<file path="src/rtl/regfile_wb_arbiter_pkg.sv">
`default_nettype none
// ============================================================================
// Module      : regfile_pkg
// Description : Shared constants, FSM state type and grant-priority helper for
//               the register-bank writeback arbiter.
// Revision    : 1.0 - initial release
// ============================================================================
package regfile_pkg;

  localparam int NUM_WB_REQ = 3;
  localparam int REQ_LNK    = 0;   // highest fixed priority
  localparam int REQ_LD     = 1;
  localparam int REQ_ALU    = 2;   // lowest fixed priority
  localparam logic [4:0] LINK_REG = 5'd31;
  localparam int NUM_REGS   = 32;

  typedef enum logic [0:0] {
    IDLE = 1'b0,
    DUMP = 1'b1
  } wb_state_t;

  // Lower index means higher fixed priority. If any requester is starved,
  // only the starved set competes; ties inside it still follow fixed order.
  function automatic logic [NUM_WB_REQ-1:0] pick_grant(
    input logic [NUM_WB_REQ-1:0] req,
    input logic [NUM_WB_REQ-1:0] starved
  );
    logic [NUM_WB_REQ-1:0] pool;
    pick_grant = '0;
    pool = (|starved) ? starved : req;
    for (int i = NUM_WB_REQ - 1; i >= 0; i--) begin
      if (pool[i]) begin
        pick_grant    = '0;
        pick_grant[i] = 1'b1;
      end
    end
  endfunction

endpackage
`default_nettype wire

</file>
<file path="src/rtl/regfile_wb_arbiter_if.sv">
`default_nettype none
// ============================================================================
// Module      : regfile_wb_arbiter_if
// Description : Requester handshakes, bank write port and (with
//               REGFILE_DUMP_EN defined) the register-dump signals.
//               master = pipeline/bank side, slave = arbiter.
// Revision    : 1.0 - initial release
// ============================================================================
interface regfile_wb_arbiter_if #(
  parameter int DATA_W = 32,
  parameter int ADDR_W = 5
);
  logic              pause;
  logic              alu_req;
  logic [ADDR_W-1:0] alu_addr;
  logic [DATA_W-1:0] alu_data;
  logic              alu_gnt;
  logic              ld_req;
  logic [ADDR_W-1:0] ld_addr;
  logic [DATA_W-1:0] ld_data;
  logic              ld_gnt;
  logic              lnk_req;
  logic [DATA_W-1:0] lnk_pc;
  logic              lnk_gnt;
  logic              rf_we;
  logic [ADDR_W-1:0] rf_waddr;
  logic [DATA_W-1:0] rf_wdata;
  logic              wb_busy;
`ifdef REGFILE_DUMP_EN
  logic              dump_start;
  logic [ADDR_W-1:0] rf_raddr;
  logic [DATA_W-1:0] dump_rdata;
  logic              dump_valid;
  logic [ADDR_W-1:0] dump_idx;
  logic [DATA_W-1:0] dump_data;

  modport master (
    output pause, alu_req, alu_addr, alu_data, ld_req, ld_addr, ld_data,
           lnk_req, lnk_pc, dump_start, dump_rdata,
    input  alu_gnt, ld_gnt, lnk_gnt, rf_we, rf_waddr, rf_wdata, wb_busy,
           rf_raddr, dump_valid, dump_idx, dump_data
  );

  modport slave (
    input  pause, alu_req, alu_addr, alu_data, ld_req, ld_addr, ld_data,
           lnk_req, lnk_pc, dump_start, dump_rdata,
    output alu_gnt, ld_gnt, lnk_gnt, rf_we, rf_waddr, rf_wdata, wb_busy,
           rf_raddr, dump_valid, dump_idx, dump_data
  );
`else
  modport master (
    output pause, alu_req, alu_addr, alu_data, ld_req, ld_addr, ld_data,
           lnk_req, lnk_pc,
    input  alu_gnt, ld_gnt, lnk_gnt, rf_we, rf_waddr, rf_wdata, wb_busy
  );

  modport slave (
    input  pause, alu_req, alu_addr, alu_data, ld_req, ld_addr, ld_data,
           lnk_req, lnk_pc,
    output alu_gnt, ld_gnt, lnk_gnt, rf_we, rf_waddr, rf_wdata, wb_busy
  );
`endif
endinterface
`default_nettype wire

</file>
<file path="src/rtl/regfile_wb_arbiter_age.sv">
`default_nettype none
// ============================================================================
// Module      : wb_age_counter
// Description : Per-requester wait counter. Counts cycles a request is
//               pending and not granted, saturating at STARVE_LIMIT; flags
//               starved at saturation. Holds while hold=1.
// Revision    : 1.0 - initial release
// ============================================================================
module wb_age_counter #(
  parameter int STARVE_LIMIT = 8
) (
  input  logic clk,
  input  logic reset,
  input  logic req,
  input  logic gnt,
  input  logic hold,
  output logic starved
);
  localparam int              CNT_W   = $clog2(STARVE_LIMIT + 1);
  localparam logic [CNT_W-1:0] C_LIMIT = CNT_W'(STARVE_LIMIT);

  logic [CNT_W-1:0] count_q, count_d;

  // Next count: a dropped or granted request restarts aging from zero.
  always_comb begin
    count_d = count_q;
    if (!req || gnt) begin
      count_d = '0;
    end else if (!hold && (count_q != C_LIMIT)) begin
      count_d = count_q + CNT_W'(1);
    end
  end

  // Counter register.
  always_ff @(posedge clk) begin
    if (reset) count_q <= '0;
    else       count_q <= count_d;
  end

  assign starved = (count_q == C_LIMIT);

endmodule
`default_nettype wire

</file>
<file path="src/rtl/regfile_wb_arbiter.sv">
`default_nettype none
// ============================================================================
// Module      : regfile_wb_arbiter
// Description : Shares the register-bank write port between link, load and
//               ALU writebacks (fixed priority with aging). Combinational
//               one-cycle grants, registered bank write one cycle later.
//               Optional macro REGFILE_DUMP_EN adds a 32-entry register dump
//               over bank read port 1 while paused.
// Revision    : 1.0 - initial release
// ============================================================================
module regfile_wb_arbiter
  import regfile_pkg::*;
#(
  parameter int DATA_W       = 32,
  parameter int ADDR_W       = 5,
  parameter int STARVE_LIMIT = 8,
  parameter int ZERO_REG_RO  = 1
) (
  input  logic                 clk,
  input  logic                 reset,
  regfile_wb_arbiter_if.slave  bus
);

  logic [NUM_WB_REQ-1:0] req_vec;
  logic [NUM_WB_REQ-1:0] starved_vec;
  logic [NUM_WB_REQ-1:0] gnt_vec;
  logic                  dump_active;
  logic                  grant_en;
  logic                  age_hold;

  logic [ADDR_W-1:0]     sel_addr;
  logic [DATA_W-1:0]     sel_data;

  logic                  rf_we_q,    rf_we_d;
  logic [ADDR_W-1:0]     rf_waddr_q, rf_waddr_d;
  logic [DATA_W-1:0]     rf_wdata_q, rf_wdata_d;

  assign req_vec[REQ_LNK] = bus.lnk_req;
  assign req_vec[REQ_LD]  = bus.ld_req;
  assign req_vec[REQ_ALU] = bus.alu_req;

  // Aging is frozen whenever grants are blocked by pause or a dump.
  assign age_hold = bus.pause | dump_active;

  generate
    for (genvar i = 0; i < NUM_WB_REQ; i++) begin : g_age
      wb_age_counter #(
        .STARVE_LIMIT (STARVE_LIMIT)
      ) u_age (
        .clk     (clk),
        .reset   (reset),
        .req     (req_vec[i]),
        .gnt     (gnt_vec[i]),
        .hold    (age_hold),
        .starved (starved_vec[i])
      );
    end
  endgenerate

  assign grant_en = !bus.pause && !dump_active;
  assign gnt_vec  = grant_en ? pick_grant(req_vec, req_vec & starved_vec) : '0;

  assign bus.lnk_gnt = gnt_vec[REQ_LNK];
  assign bus.ld_gnt  = gnt_vec[REQ_LD];
  assign bus.alu_gnt = gnt_vec[REQ_ALU];
  assign bus.wb_busy = |(req_vec & ~gnt_vec);

  // Payload of the granted requester; link writes pc+1 into the link register.
  always_comb begin
    sel_addr = '0;
    sel_data = '0;
    if (gnt_vec[REQ_LNK]) begin
      sel_addr = ADDR_W'(LINK_REG);
      sel_data = bus.lnk_pc + DATA_W'(1);
    end else if (gnt_vec[REQ_LD]) begin
      sel_addr = bus.ld_addr;
      sel_data = bus.ld_data;
    end else if (gnt_vec[REQ_ALU]) begin
      sel_addr = bus.alu_addr;
      sel_data = bus.alu_data;
    end
  end

  // Next bank write: a granted r0 write is consumed but suppressed when r0 is read-only.
  always_comb begin
    rf_we_d    = (|gnt_vec) && !((ZERO_REG_RO != 0) && (sel_addr == '0));
    rf_waddr_d = rf_waddr_q;
    rf_wdata_d = rf_wdata_q;
    if (|gnt_vec) begin
      rf_waddr_d = sel_addr;
      rf_wdata_d = sel_data;
    end
  end

  // Bank write port registers.
  always_ff @(posedge clk) begin
    if (reset) begin
      rf_we_q    <= 1'b0;
      rf_waddr_q <= '0;
      rf_wdata_q <= '0;
    end else begin
      rf_we_q    <= rf_we_d;
      rf_waddr_q <= rf_waddr_d;
      rf_wdata_q <= rf_wdata_d;
    end
  end

  assign bus.rf_we    = rf_we_q;
  assign bus.rf_waddr = rf_waddr_q;
  assign bus.rf_wdata = rf_wdata_q;

`ifdef REGFILE_DUMP_EN
  wb_state_t         state_q;
  logic [ADDR_W-1:0] idx_q;

  // Dump sequencer: starts only from IDLE while paused, walks idx 0..31 once.
  always_ff @(posedge clk) begin
    if (reset) begin
      state_q <= IDLE;
      idx_q   <= '0;
    end else begin
      case (state_q)
        IDLE: begin
          if (bus.dump_start && bus.pause) begin
            state_q <= DUMP;
            idx_q   <= '0;
          end
        end
        DUMP: begin
          if (idx_q == ADDR_W'(NUM_REGS - 1)) begin
            state_q <= IDLE;
            idx_q   <= '0;
          end else begin
            idx_q   <= idx_q + ADDR_W'(1);
          end
        end
        default: begin
          state_q <= IDLE;
          idx_q   <= '0;
        end
      endcase
    end
  end

  assign dump_active    = (state_q == DUMP);
  assign bus.rf_raddr   = dump_active ? idx_q : '0;
  assign bus.dump_valid = dump_active;
  assign bus.dump_idx   = idx_q;
  assign bus.dump_data  = dump_active ? bus.dump_rdata : '0;
`else
  assign dump_active = 1'b0;
`endif

endmodule
`default_nettype wire

</file>
<file path="src/flat_wrapper.sv">
// flat-port wrapper written by rule: the top's interface ports become plain ports
module regfile_wb_arbiter_flat import regfile_pkg::*;
#(
  parameter int DATA_W       = 32,
  parameter int ADDR_W       = 5,
  parameter int STARVE_LIMIT = 8,
  parameter int ZERO_REG_RO  = 1
)
  (clk, reset, bus_pause, bus_alu_req, bus_alu_addr, bus_alu_data, bus_ld_req, bus_ld_addr, bus_ld_data, bus_lnk_req, bus_lnk_pc, bus_alu_gnt, bus_ld_gnt, bus_lnk_gnt, bus_rf_we, bus_rf_waddr, bus_rf_wdata, bus_wb_busy);
  regfile_wb_arbiter_if #(.DATA_W(DATA_W), .ADDR_W(ADDR_W)) bus_i ();
  input  logic clk;
  input  logic reset;
  input wire logic [$bits(bus_i.pause)-1:0] bus_pause;
  input wire logic [$bits(bus_i.alu_req)-1:0] bus_alu_req;
  input wire logic [$bits(bus_i.alu_addr)-1:0] bus_alu_addr;
  input wire logic [$bits(bus_i.alu_data)-1:0] bus_alu_data;
  input wire logic [$bits(bus_i.ld_req)-1:0] bus_ld_req;
  input wire logic [$bits(bus_i.ld_addr)-1:0] bus_ld_addr;
  input wire logic [$bits(bus_i.ld_data)-1:0] bus_ld_data;
  input wire logic [$bits(bus_i.lnk_req)-1:0] bus_lnk_req;
  input wire logic [$bits(bus_i.lnk_pc)-1:0] bus_lnk_pc;
  output wire logic [$bits(bus_i.alu_gnt)-1:0] bus_alu_gnt;
  output wire logic [$bits(bus_i.ld_gnt)-1:0] bus_ld_gnt;
  output wire logic [$bits(bus_i.lnk_gnt)-1:0] bus_lnk_gnt;
  output wire logic [$bits(bus_i.rf_we)-1:0] bus_rf_we;
  output wire logic [$bits(bus_i.rf_waddr)-1:0] bus_rf_waddr;
  output wire logic [$bits(bus_i.rf_wdata)-1:0] bus_rf_wdata;
  output wire logic [$bits(bus_i.wb_busy)-1:0] bus_wb_busy;
  assign bus_i.pause = bus_pause;
  assign bus_i.alu_req = bus_alu_req;
  assign bus_i.alu_addr = bus_alu_addr;
  assign bus_i.alu_data = bus_alu_data;
  assign bus_i.ld_req = bus_ld_req;
  assign bus_i.ld_addr = bus_ld_addr;
  assign bus_i.ld_data = bus_ld_data;
  assign bus_i.lnk_req = bus_lnk_req;
  assign bus_i.lnk_pc = bus_lnk_pc;
  assign bus_alu_gnt = bus_i.alu_gnt;
  assign bus_ld_gnt = bus_i.ld_gnt;
  assign bus_lnk_gnt = bus_i.lnk_gnt;
  assign bus_rf_we = bus_i.rf_we;
  assign bus_rf_waddr = bus_i.rf_waddr;
  assign bus_rf_wdata = bus_i.rf_wdata;
  assign bus_wb_busy = bus_i.wb_busy;
  regfile_wb_arbiter #(.DATA_W(DATA_W), .ADDR_W(ADDR_W), .STARVE_LIMIT(STARVE_LIMIT), .ZERO_REG_RO(ZERO_REG_RO)) u_core (.clk(clk), .reset(reset), .bus(bus_i));
endmodule
</file>
<file path="config.mk">
export PLATFORM = ihp-sg13g2
export DESIGN_NAME = regfile_wb_arbiter_flat
export DESIGN_NICKNAME = d
export VERILOG_FILES = /design/src/rtl/regfile_wb_arbiter_pkg.sv /design/src/rtl/regfile_wb_arbiter_if.sv /design/src/rtl/regfile_wb_arbiter_age.sv /design/src/rtl/regfile_wb_arbiter.sv /design/src/flat_wrapper.sv
export SDC_FILE = /design/constraint.sdc
export NUM_CORES = 1
export LEC_CHECK = 0
export ABC_AREA = 1
export BUFFER_PORTS_ARGS = -buffer_cell sg13g2_buf_2
export CORE_UTILIZATION = 49
export DETAILED_ROUTE_END_ITERATION = 7
export PLACE_DENSITY = 0.93
export SLEW_MARGIN = 20
export SYNTH_ARGS = -nofsm -noshare
export SYNTH_HDL_FRONTEND = slang
export SYNTH_SLANG_ARGS = --single-unit
</file>
<file path="constraint.sdc">
create_clock -name clk -period 3.7 [get_ports clk]
set_clock_uncertainty 0.2 [all_clocks]
set_input_delay 0.74 -clock clk [delete_from_list [all_inputs] [get_ports clk]]
set_output_delay 0.74 -clock clk [all_outputs]
set_load 0.01 [all_outputs]
</file>
==> results.json, run 1 <==
{
  "status": "complete, no violations",
  "cts-root-buf": "buf_4",
  "wirelength_um": 15300,
  "max-cap-violations": 0,
  "power_frac_clock_pct": 18.9,
  "synth_top_area_share_pct": 44.9,
  "antenna_found_initial": 0,
  "avgRoutedWirePerCell_um": 24.7,
  "cts_setup_buffers": 0,
  "core_area_sq_mm": 0.0107,
  "critical_path_buf_inv_count": 1,
  "grt.overflow.total": 0,
  "fin_area_sq_mm": 0.00742,
  "layout.nets": 726,
  "firstDrtPassIters": 5,
  "setup_tns_ns": 0,
  "p_comb_share_pct": 14.6,
  "drcViolationCount": 0,
  "r2r-end": "u_core.bus.rf_wdata[7]",
  "ys_seq_elements": 50,
  "via_per_inst": 5.72,
  "yosysTopAreaCell": "dfrbpq_1",
  "synth_commonest_cells": "inv_1 (51), dfrbpq_1 (50), a21oi_1 (45)",
  "grt_pass1_wl_um": 23300,
  "ff_latch_area_sq_mm": 0.00245,
  "cp-startpoint": "bus_lnk_pc[0]",
  "cts_hold_buf": 0,
  "max_stage_delay_ns": 0.25,
  "num_vias": 3536,
  "grt_max_degree": 9,
  "seqPwrFrac_pct": 66.6,
  "track_usage_pct": 10.5,
  "fmax_mhz": 296,
  "cts_resized": 0,
  "leakagePower_nw": 247,
  "clockBufferDepth": 2,
  "ir_drop_v": 0.00164,
  "cts_buffers": 9,
  "criticalPathCategory": "input port to flip-flop",
  "min_path_type": "flip-flop to flip-flop",
  "start_kind": "input port",
  "postPlaceCellArea_sq_mm": 0.00726,
  "cp_max_fo": 5,
  "cp_data_required_time_ns": 3.62,
  "cts.sinks": 50,
  "slowest_stage": "nand4_1",
  "avgSynthCellArea_sq_um": 14.0,
  "min_period_ns": 3.37,
  "cts_tree": "done",
  "hold_depth": 2,
  "reg2reg_from": "u_core.g_age[2].u_age.count_q[0]",
  "swShare_pct": 19.8,
  "internal_power_uw": 941,
  "grt_pass1_vias": 3450,
  "multi_input_area_sq_mm": 0.00256,
  "ys_types": 24,
  "worstHoldEndpoint": "u_core.bus.rf_wdata[10]",
  "dieWidth_um": 141,
  "drive_gt1_share_pct": 27.3,
  "portBuffers": 153,
  "path_delay_family": "simple AND/OR/NAND/NOR gates",
  "ff2ff_setup_slack_ns": 1.19,
  "path_cells": "buf_2 -> nand2_2 -> nor3_2 -> nand4_1 -> nor3_2 -> nand4_1 -> nor3_2 -> nand4_1 -> nor3_2 -> nand3_1 -> nor3_2 -> nand3_1 -> nor2_1 -> nand2_1 -> nand2b_1 -> nand3_1 -> a21oi_1",
  "start_util_pct": 50.9,
  "fanout_violations": 0,
  "setup_viol": 0,
  "n_antenna_cell": 0,
  "drt-initial-drc-count": 336,
  "ys_warn_count": 1,
  "slew_violations": 0,
  "synth_ff_type": "dfrbpq_1",
  "hpwl_um": 13100,
  "cp-end-kind": "flip-flop",
  "globalplace.congestion": 0.575,
  "clkLatencyLatePin_ns": 0.23,
  "yosys-top-cells-area": "dfrbpq_1 (45%), a221oi_1 (8.2%), a21oi_1 (7.5%), nand2_1 (5.3%), o21ai_1 (5.3%)",
  "worst_pin_slew_ns": 0.439,
  "rsz0062_at_grt": "false",
  "r2r_cells": 12,
  "rows": 27,
  "nFillCells": 546,
  "power.density_mw_per_mm2": 158,
  "synth.most_common_cell": "inv_1",
  "maxSlewHeadroom_pct": 82.5,
  "ys_seq_area_share_pct": 44.9,
  "area_growth_syn_to_layout_pct": 36.0,
  "die-area_sq_mm": 0.0198,
  "hold_viol": 0,
  "io_pins": 154,
  "syn_area_sq_mm": 0.00546,
  "hold_path_startpoint": "u_core.bus.rf_wdata[10]",
  "switchingPower_uw": 232,
  "h-tree-depth": 3,
  "cpMostUsedCell": "nor3_2",
  "synth_cells": 391,
  "nWellTaps": 0,
  "dieHeight_um": 141,
  "arrival_ns": 3.29,
  "cts.clk_slew.worst_paths_ns": 0.05,
  "period_share_pct": 91.2,
  "drtAntennaViolNets": 0
}
==> routing by layer <==
metal,wire (um),global-route usage (%)
Metal3,6680,15.7
Metal5,0,0
Metal4,815,0.165
Metal2,7760,27.7
==> state kept, by name (all words and copies together), names as in the netlist <==
register and flops:
u_core.g_age.u_age.count_q 12, u_core.bus.rf_we 1, u_core.bus.rf_wdata 32, u_core.bus.rf_waddr 5
==> through the flow <==
step | instances | hold WS, ns | total power, mW | util (%) | setup WS, ns
final | 618 | 0.117 | 1.17 | 69.2 | 0.327
after global routing | 618 | 0.130 | 1.22 | 69.2 | 0.0580
after CTS | 618 | 0.118 | 1.17 | 69.2 | 0.372
after detailed placement | 603 | 0.103 | 0.959 | 67.7 | 0.167
after global placement | 603 | 0.0943 | 0.952 | 67.7 | 0.379
after floorplan | 440 | 0.0798 | 0.866 | - | 0.740
==> power groups by stage <==
stage	registers [mW]	logic [mW]	clock network [mW]
detailed placement	0.791	0.168	0
global placement	0.790	0.162	0
CTS	0.781	0.168	0.225
finish	0.781	0.171	0.221
floorplan	0.795	0.0706	0
global route	0.782	0.188	0.247
==> worst max path at each step <==
stage                                   end  slack (ns)  cells after the start
floorplan           u_core.bus.rf_wdata[29]        0.74                     16
global placement    u_core.bus.rf_wdata[29]        0.38                     17
detailed placement  u_core.bus.rf_wdata[29]        0.17                     17
CTS                 u_core.bus.rf_wdata[28]        0.37                     17
global route        u_core.bus.rf_wdata[28]        0.06                     17
finish              u_core.bus.rf_wdata[28]        0.33                     17
==> placed cells by master, fill, tap and decap left out <==
cell and n:
nand2_2 1, nor3_1 14, a21oi_1 45, and4_1 1
dfrbpq_1 50, nand2_1 40, and2_1 3, o21ai_1 32
buf_1 31, inv_1 57, nor4_1 1, nor2b_1 4
nor2_1 38, nand3_1 24, a221oi_1 31, nand4_1 3
buf_2 153, a22oi_1 9, buf_4 9, nand3b_1 1
tiehi 50, nand2b_1 11, xnor2_1 3, and3_1 1
nor3_2 6
==> kinds of logic after synthesis <==
group                     after synthesis  synth area share (%)
DFF                                    50                  44.9
other                                   1                 0.133
AOI/OAI and AO/OA                     117                  22.8
buffers and inverters                  72                  8.18
xor gates and xnor gates                3                 0.798
and+or+nand+nor                       148                  23.2
==> worst register-to-register path, stage by stage, from the launching register on <==
cell	delay (ns)
dfrbpq_1	0.20
nor2_1	0.08
nand3_1	0.14
o21ai_1	0.16
a21oi_1	0.12
nand2_1	0.15
inv_1	0.17
nor3_1	0.40
buf_1	0.20
buf_1	0.19
buf_1	0.21
nand2_1	0.08
a21oi_1	0.10
==> layout make-up <==
| cell class | instances | area share (%) |
|---|---|---|
| clock buffer | 9 | 1.76 |
| inverter | 51 | 3.74 |
| sequential | 50 | 33.0 |
| timing repair buffer | 184 | 21.7 |
| tie | 50 | 4.89 |
| multi-input combinational | 268 | 34.4 |
| clock inverter | 6 | 0.440 |
Note: power is estimated with default switching activity, not from simulation.
==> run 2, diff against run 1 <==
- BUFFER_PORTS_ARGS: -buffer_cell sg13g2_buf_2 -> default
- CORE_UTILIZATION: 49 -> 63
- DONT_BUFFER_PORTS: default -> 1
- TNS_END_PERCENT: default -> 1
==> results.json, run 2 (synthesis gave the netlist of run 1 again) <==
{
  "status": "complete, no violations",
  "hold_path_startpoint": "u_core.g_age[2].u_age.count_q[0]",
  "max-cap-violations": 0,
  "setup_tns_ns": 0,
  "final_common_cell": "inv_1",
  "reg2reg_from": "u_core.g_age[1].u_age.count_q[0]",
  "ff_latch_area_sq_mm": 0.00245,
  "dieWidth_um": 128,
  "core_area_sq_mm": 0.00840,
  "largest_reg_flops": 32,
  "slew_violations": 0,
  "postPlaceCellArea_sq_mm": 0.00584,
  "h-tree-depth": 3,
  "die-area_sq_mm": 0.0164,
  "cts_tree": "done",
  "dp_slack_ns": 0.331,
  "grt.overflow.total": 0,
  "leakagePower_nw": 168,
  "min_path_type": "flip-flop to flip-flop",
  "period_share_pct": 86.2,
  "cts_buffers": 9,
  "cp_max_fo": 5,
  "criticalPathCategory": "input port to flip-flop",
  "num_vias": 3002,
  "rsz0062_at_grt": "false",
  "drcViolationCount": 0,
  "arrival_ns": 3.10,
  "cp-end-kind": "flip-flop",
  "io_pins": 154,
  "avgRoutedWirePerCell_um": 29.5,
  "fin_area_sq_mm": 0.00600,
  "portBuffers": 0,
  "cts.clk_slew.worst_paths_ns": 0.05,
  "antenna_found_initial": 0,
  "grt_pass1_vias": 2910,
  "hpwl_um": 11600,
  "cts_hold_buf": 0,
  "grt_max_degree": 18,
  "multi_input_area_sq_mm": 0.00256,
  "via_per_inst": 6.53,
  "layout_common_cells": "inv_1 (57), dfrbpq_1 (50), tiehi (50)",
  "track_usage_pct": 11.6,
  "wl_metal2_um": 6590,
  "grt_pass1_wl_um": 20500,
  "wl_metal3_um": 6030,
  "clkLatencyLatePin_ns": 0.23,
  "cts_resized": 0,
  "dieHeight_um": 128,
  "ir_drop_v": 0.00167,
  "start_util_pct": 65.0,
  "fmax_mhz": 314,
  "cts_setup_buffers": 0,
  "drt-initial-drc-count": 275,
  "power.density_mw_per_mm2": 183,
  "design_power_total_mw": 1.10,
  "cts.sinks": 50,
  "drtAntennaViolNets": 0,
  "setup_ws_ns": 0.512,
  "n_antenna_cell": 0,
  "start_kind": "input port",
  "nWellTaps": 0,
  "worst_pin_slew_ns": 0.469,
  "cp_data_required_time_ns": 3.61,
  "cp-startpoint": "bus_lnk_pc[0]",
  "min_period_ns": 3.19,
  "maxSlewHeadroom_pct": 81.3,
  "layout.nets": 568,
  "firstDrtPassIters": 5,
  "drive_gt1_share_pct": 3.48,
  "wirelength_um": 13600,
  "nFillCells": 425,
  "dr.max_layer_used": "Metal5",
  "cts-root-buf": "buf_4",
  "clockBufferDepth": 2,
  "hold_viol": 0,
  "setup_viol": 0,
  "fanout_violations": 0,
  "rows": 24,
  "wl_metal4_um": 901,
  "final_core_util_pct": 71.4,
  "area_growth_syn_to_layout_pct": 9.87,
  "globalplace.congestion": 0.594
}
-- run 2: changes by cell type in the layout (fill, tap and decap cells not counted), sizes merged --
cell	delta
buf	-158
-- run 2: worst max-delay path: stages --
cell	delay, ns
nand2_2	0.05
nor3_2	0.11
nand4_1	0.25
nor3_2	0.13
nand4_1	0.22
nor3_2	0.13
nand4_1	0.24
nor3_2	0.15
nand3_1	0.20
nor3_2	0.16
nand3_1	0.24
nor3_2	0.20
nand2_1	0.08
nand2_1	0.04
nand3_1	0.06
a21oi_1	0.08
-- run 2: path summary, 6_finish.rpt --
kind         cells after the start  slack (ns)                               end
min                              2        0.12  u_core.g_age[2].u_age.count_q[0]
max reg2reg                     13        1.10           u_core.bus.rf_wdata[28]
min reg2reg                      2        0.12  u_core.g_age[2].u_age.count_q[0]
max                             16        0.51           u_core.bus.rf_wdata[31]
-- run 2: stage by stage --
stage	std cells	hold WS, ns
2_1_floorplan	440	0.0798
3_3_place_gp	445	0.0918
3_5_place_dp	445	0.101
4_1_cts	460	0.114
5_1_grt	460	0.128
6_report	460	0.121
-- run 2: cell type report --
type	count	area share [%]
Tie cell	50	6.05
Sequential cell	50	40.8
Inverter	51	4.63
Timing Repair Buffer	26	3.15
Clock buffer	9	2.18
Clock inverter	6	0.544
Multi-Input combinational cell	268	42.6
-- run 2: power by group --
| part | switching, mW | total (mW) | internal (mW) |
|---|---|---|---|
| clock network | 0.118 | 0.213 | 0.0946 |
| logic | 0.0609 | 0.0915 | 0.0306 |
| registers | 0.0241 | 0.794 | 0.770 |
-- run 2: metal layers --
layer	GRT usage, %	up-vias
Metal5	0	-
Metal3	17.9	163
Metal2	29.8	1349
Metal1	-	1484
Metal4	0.0292	6
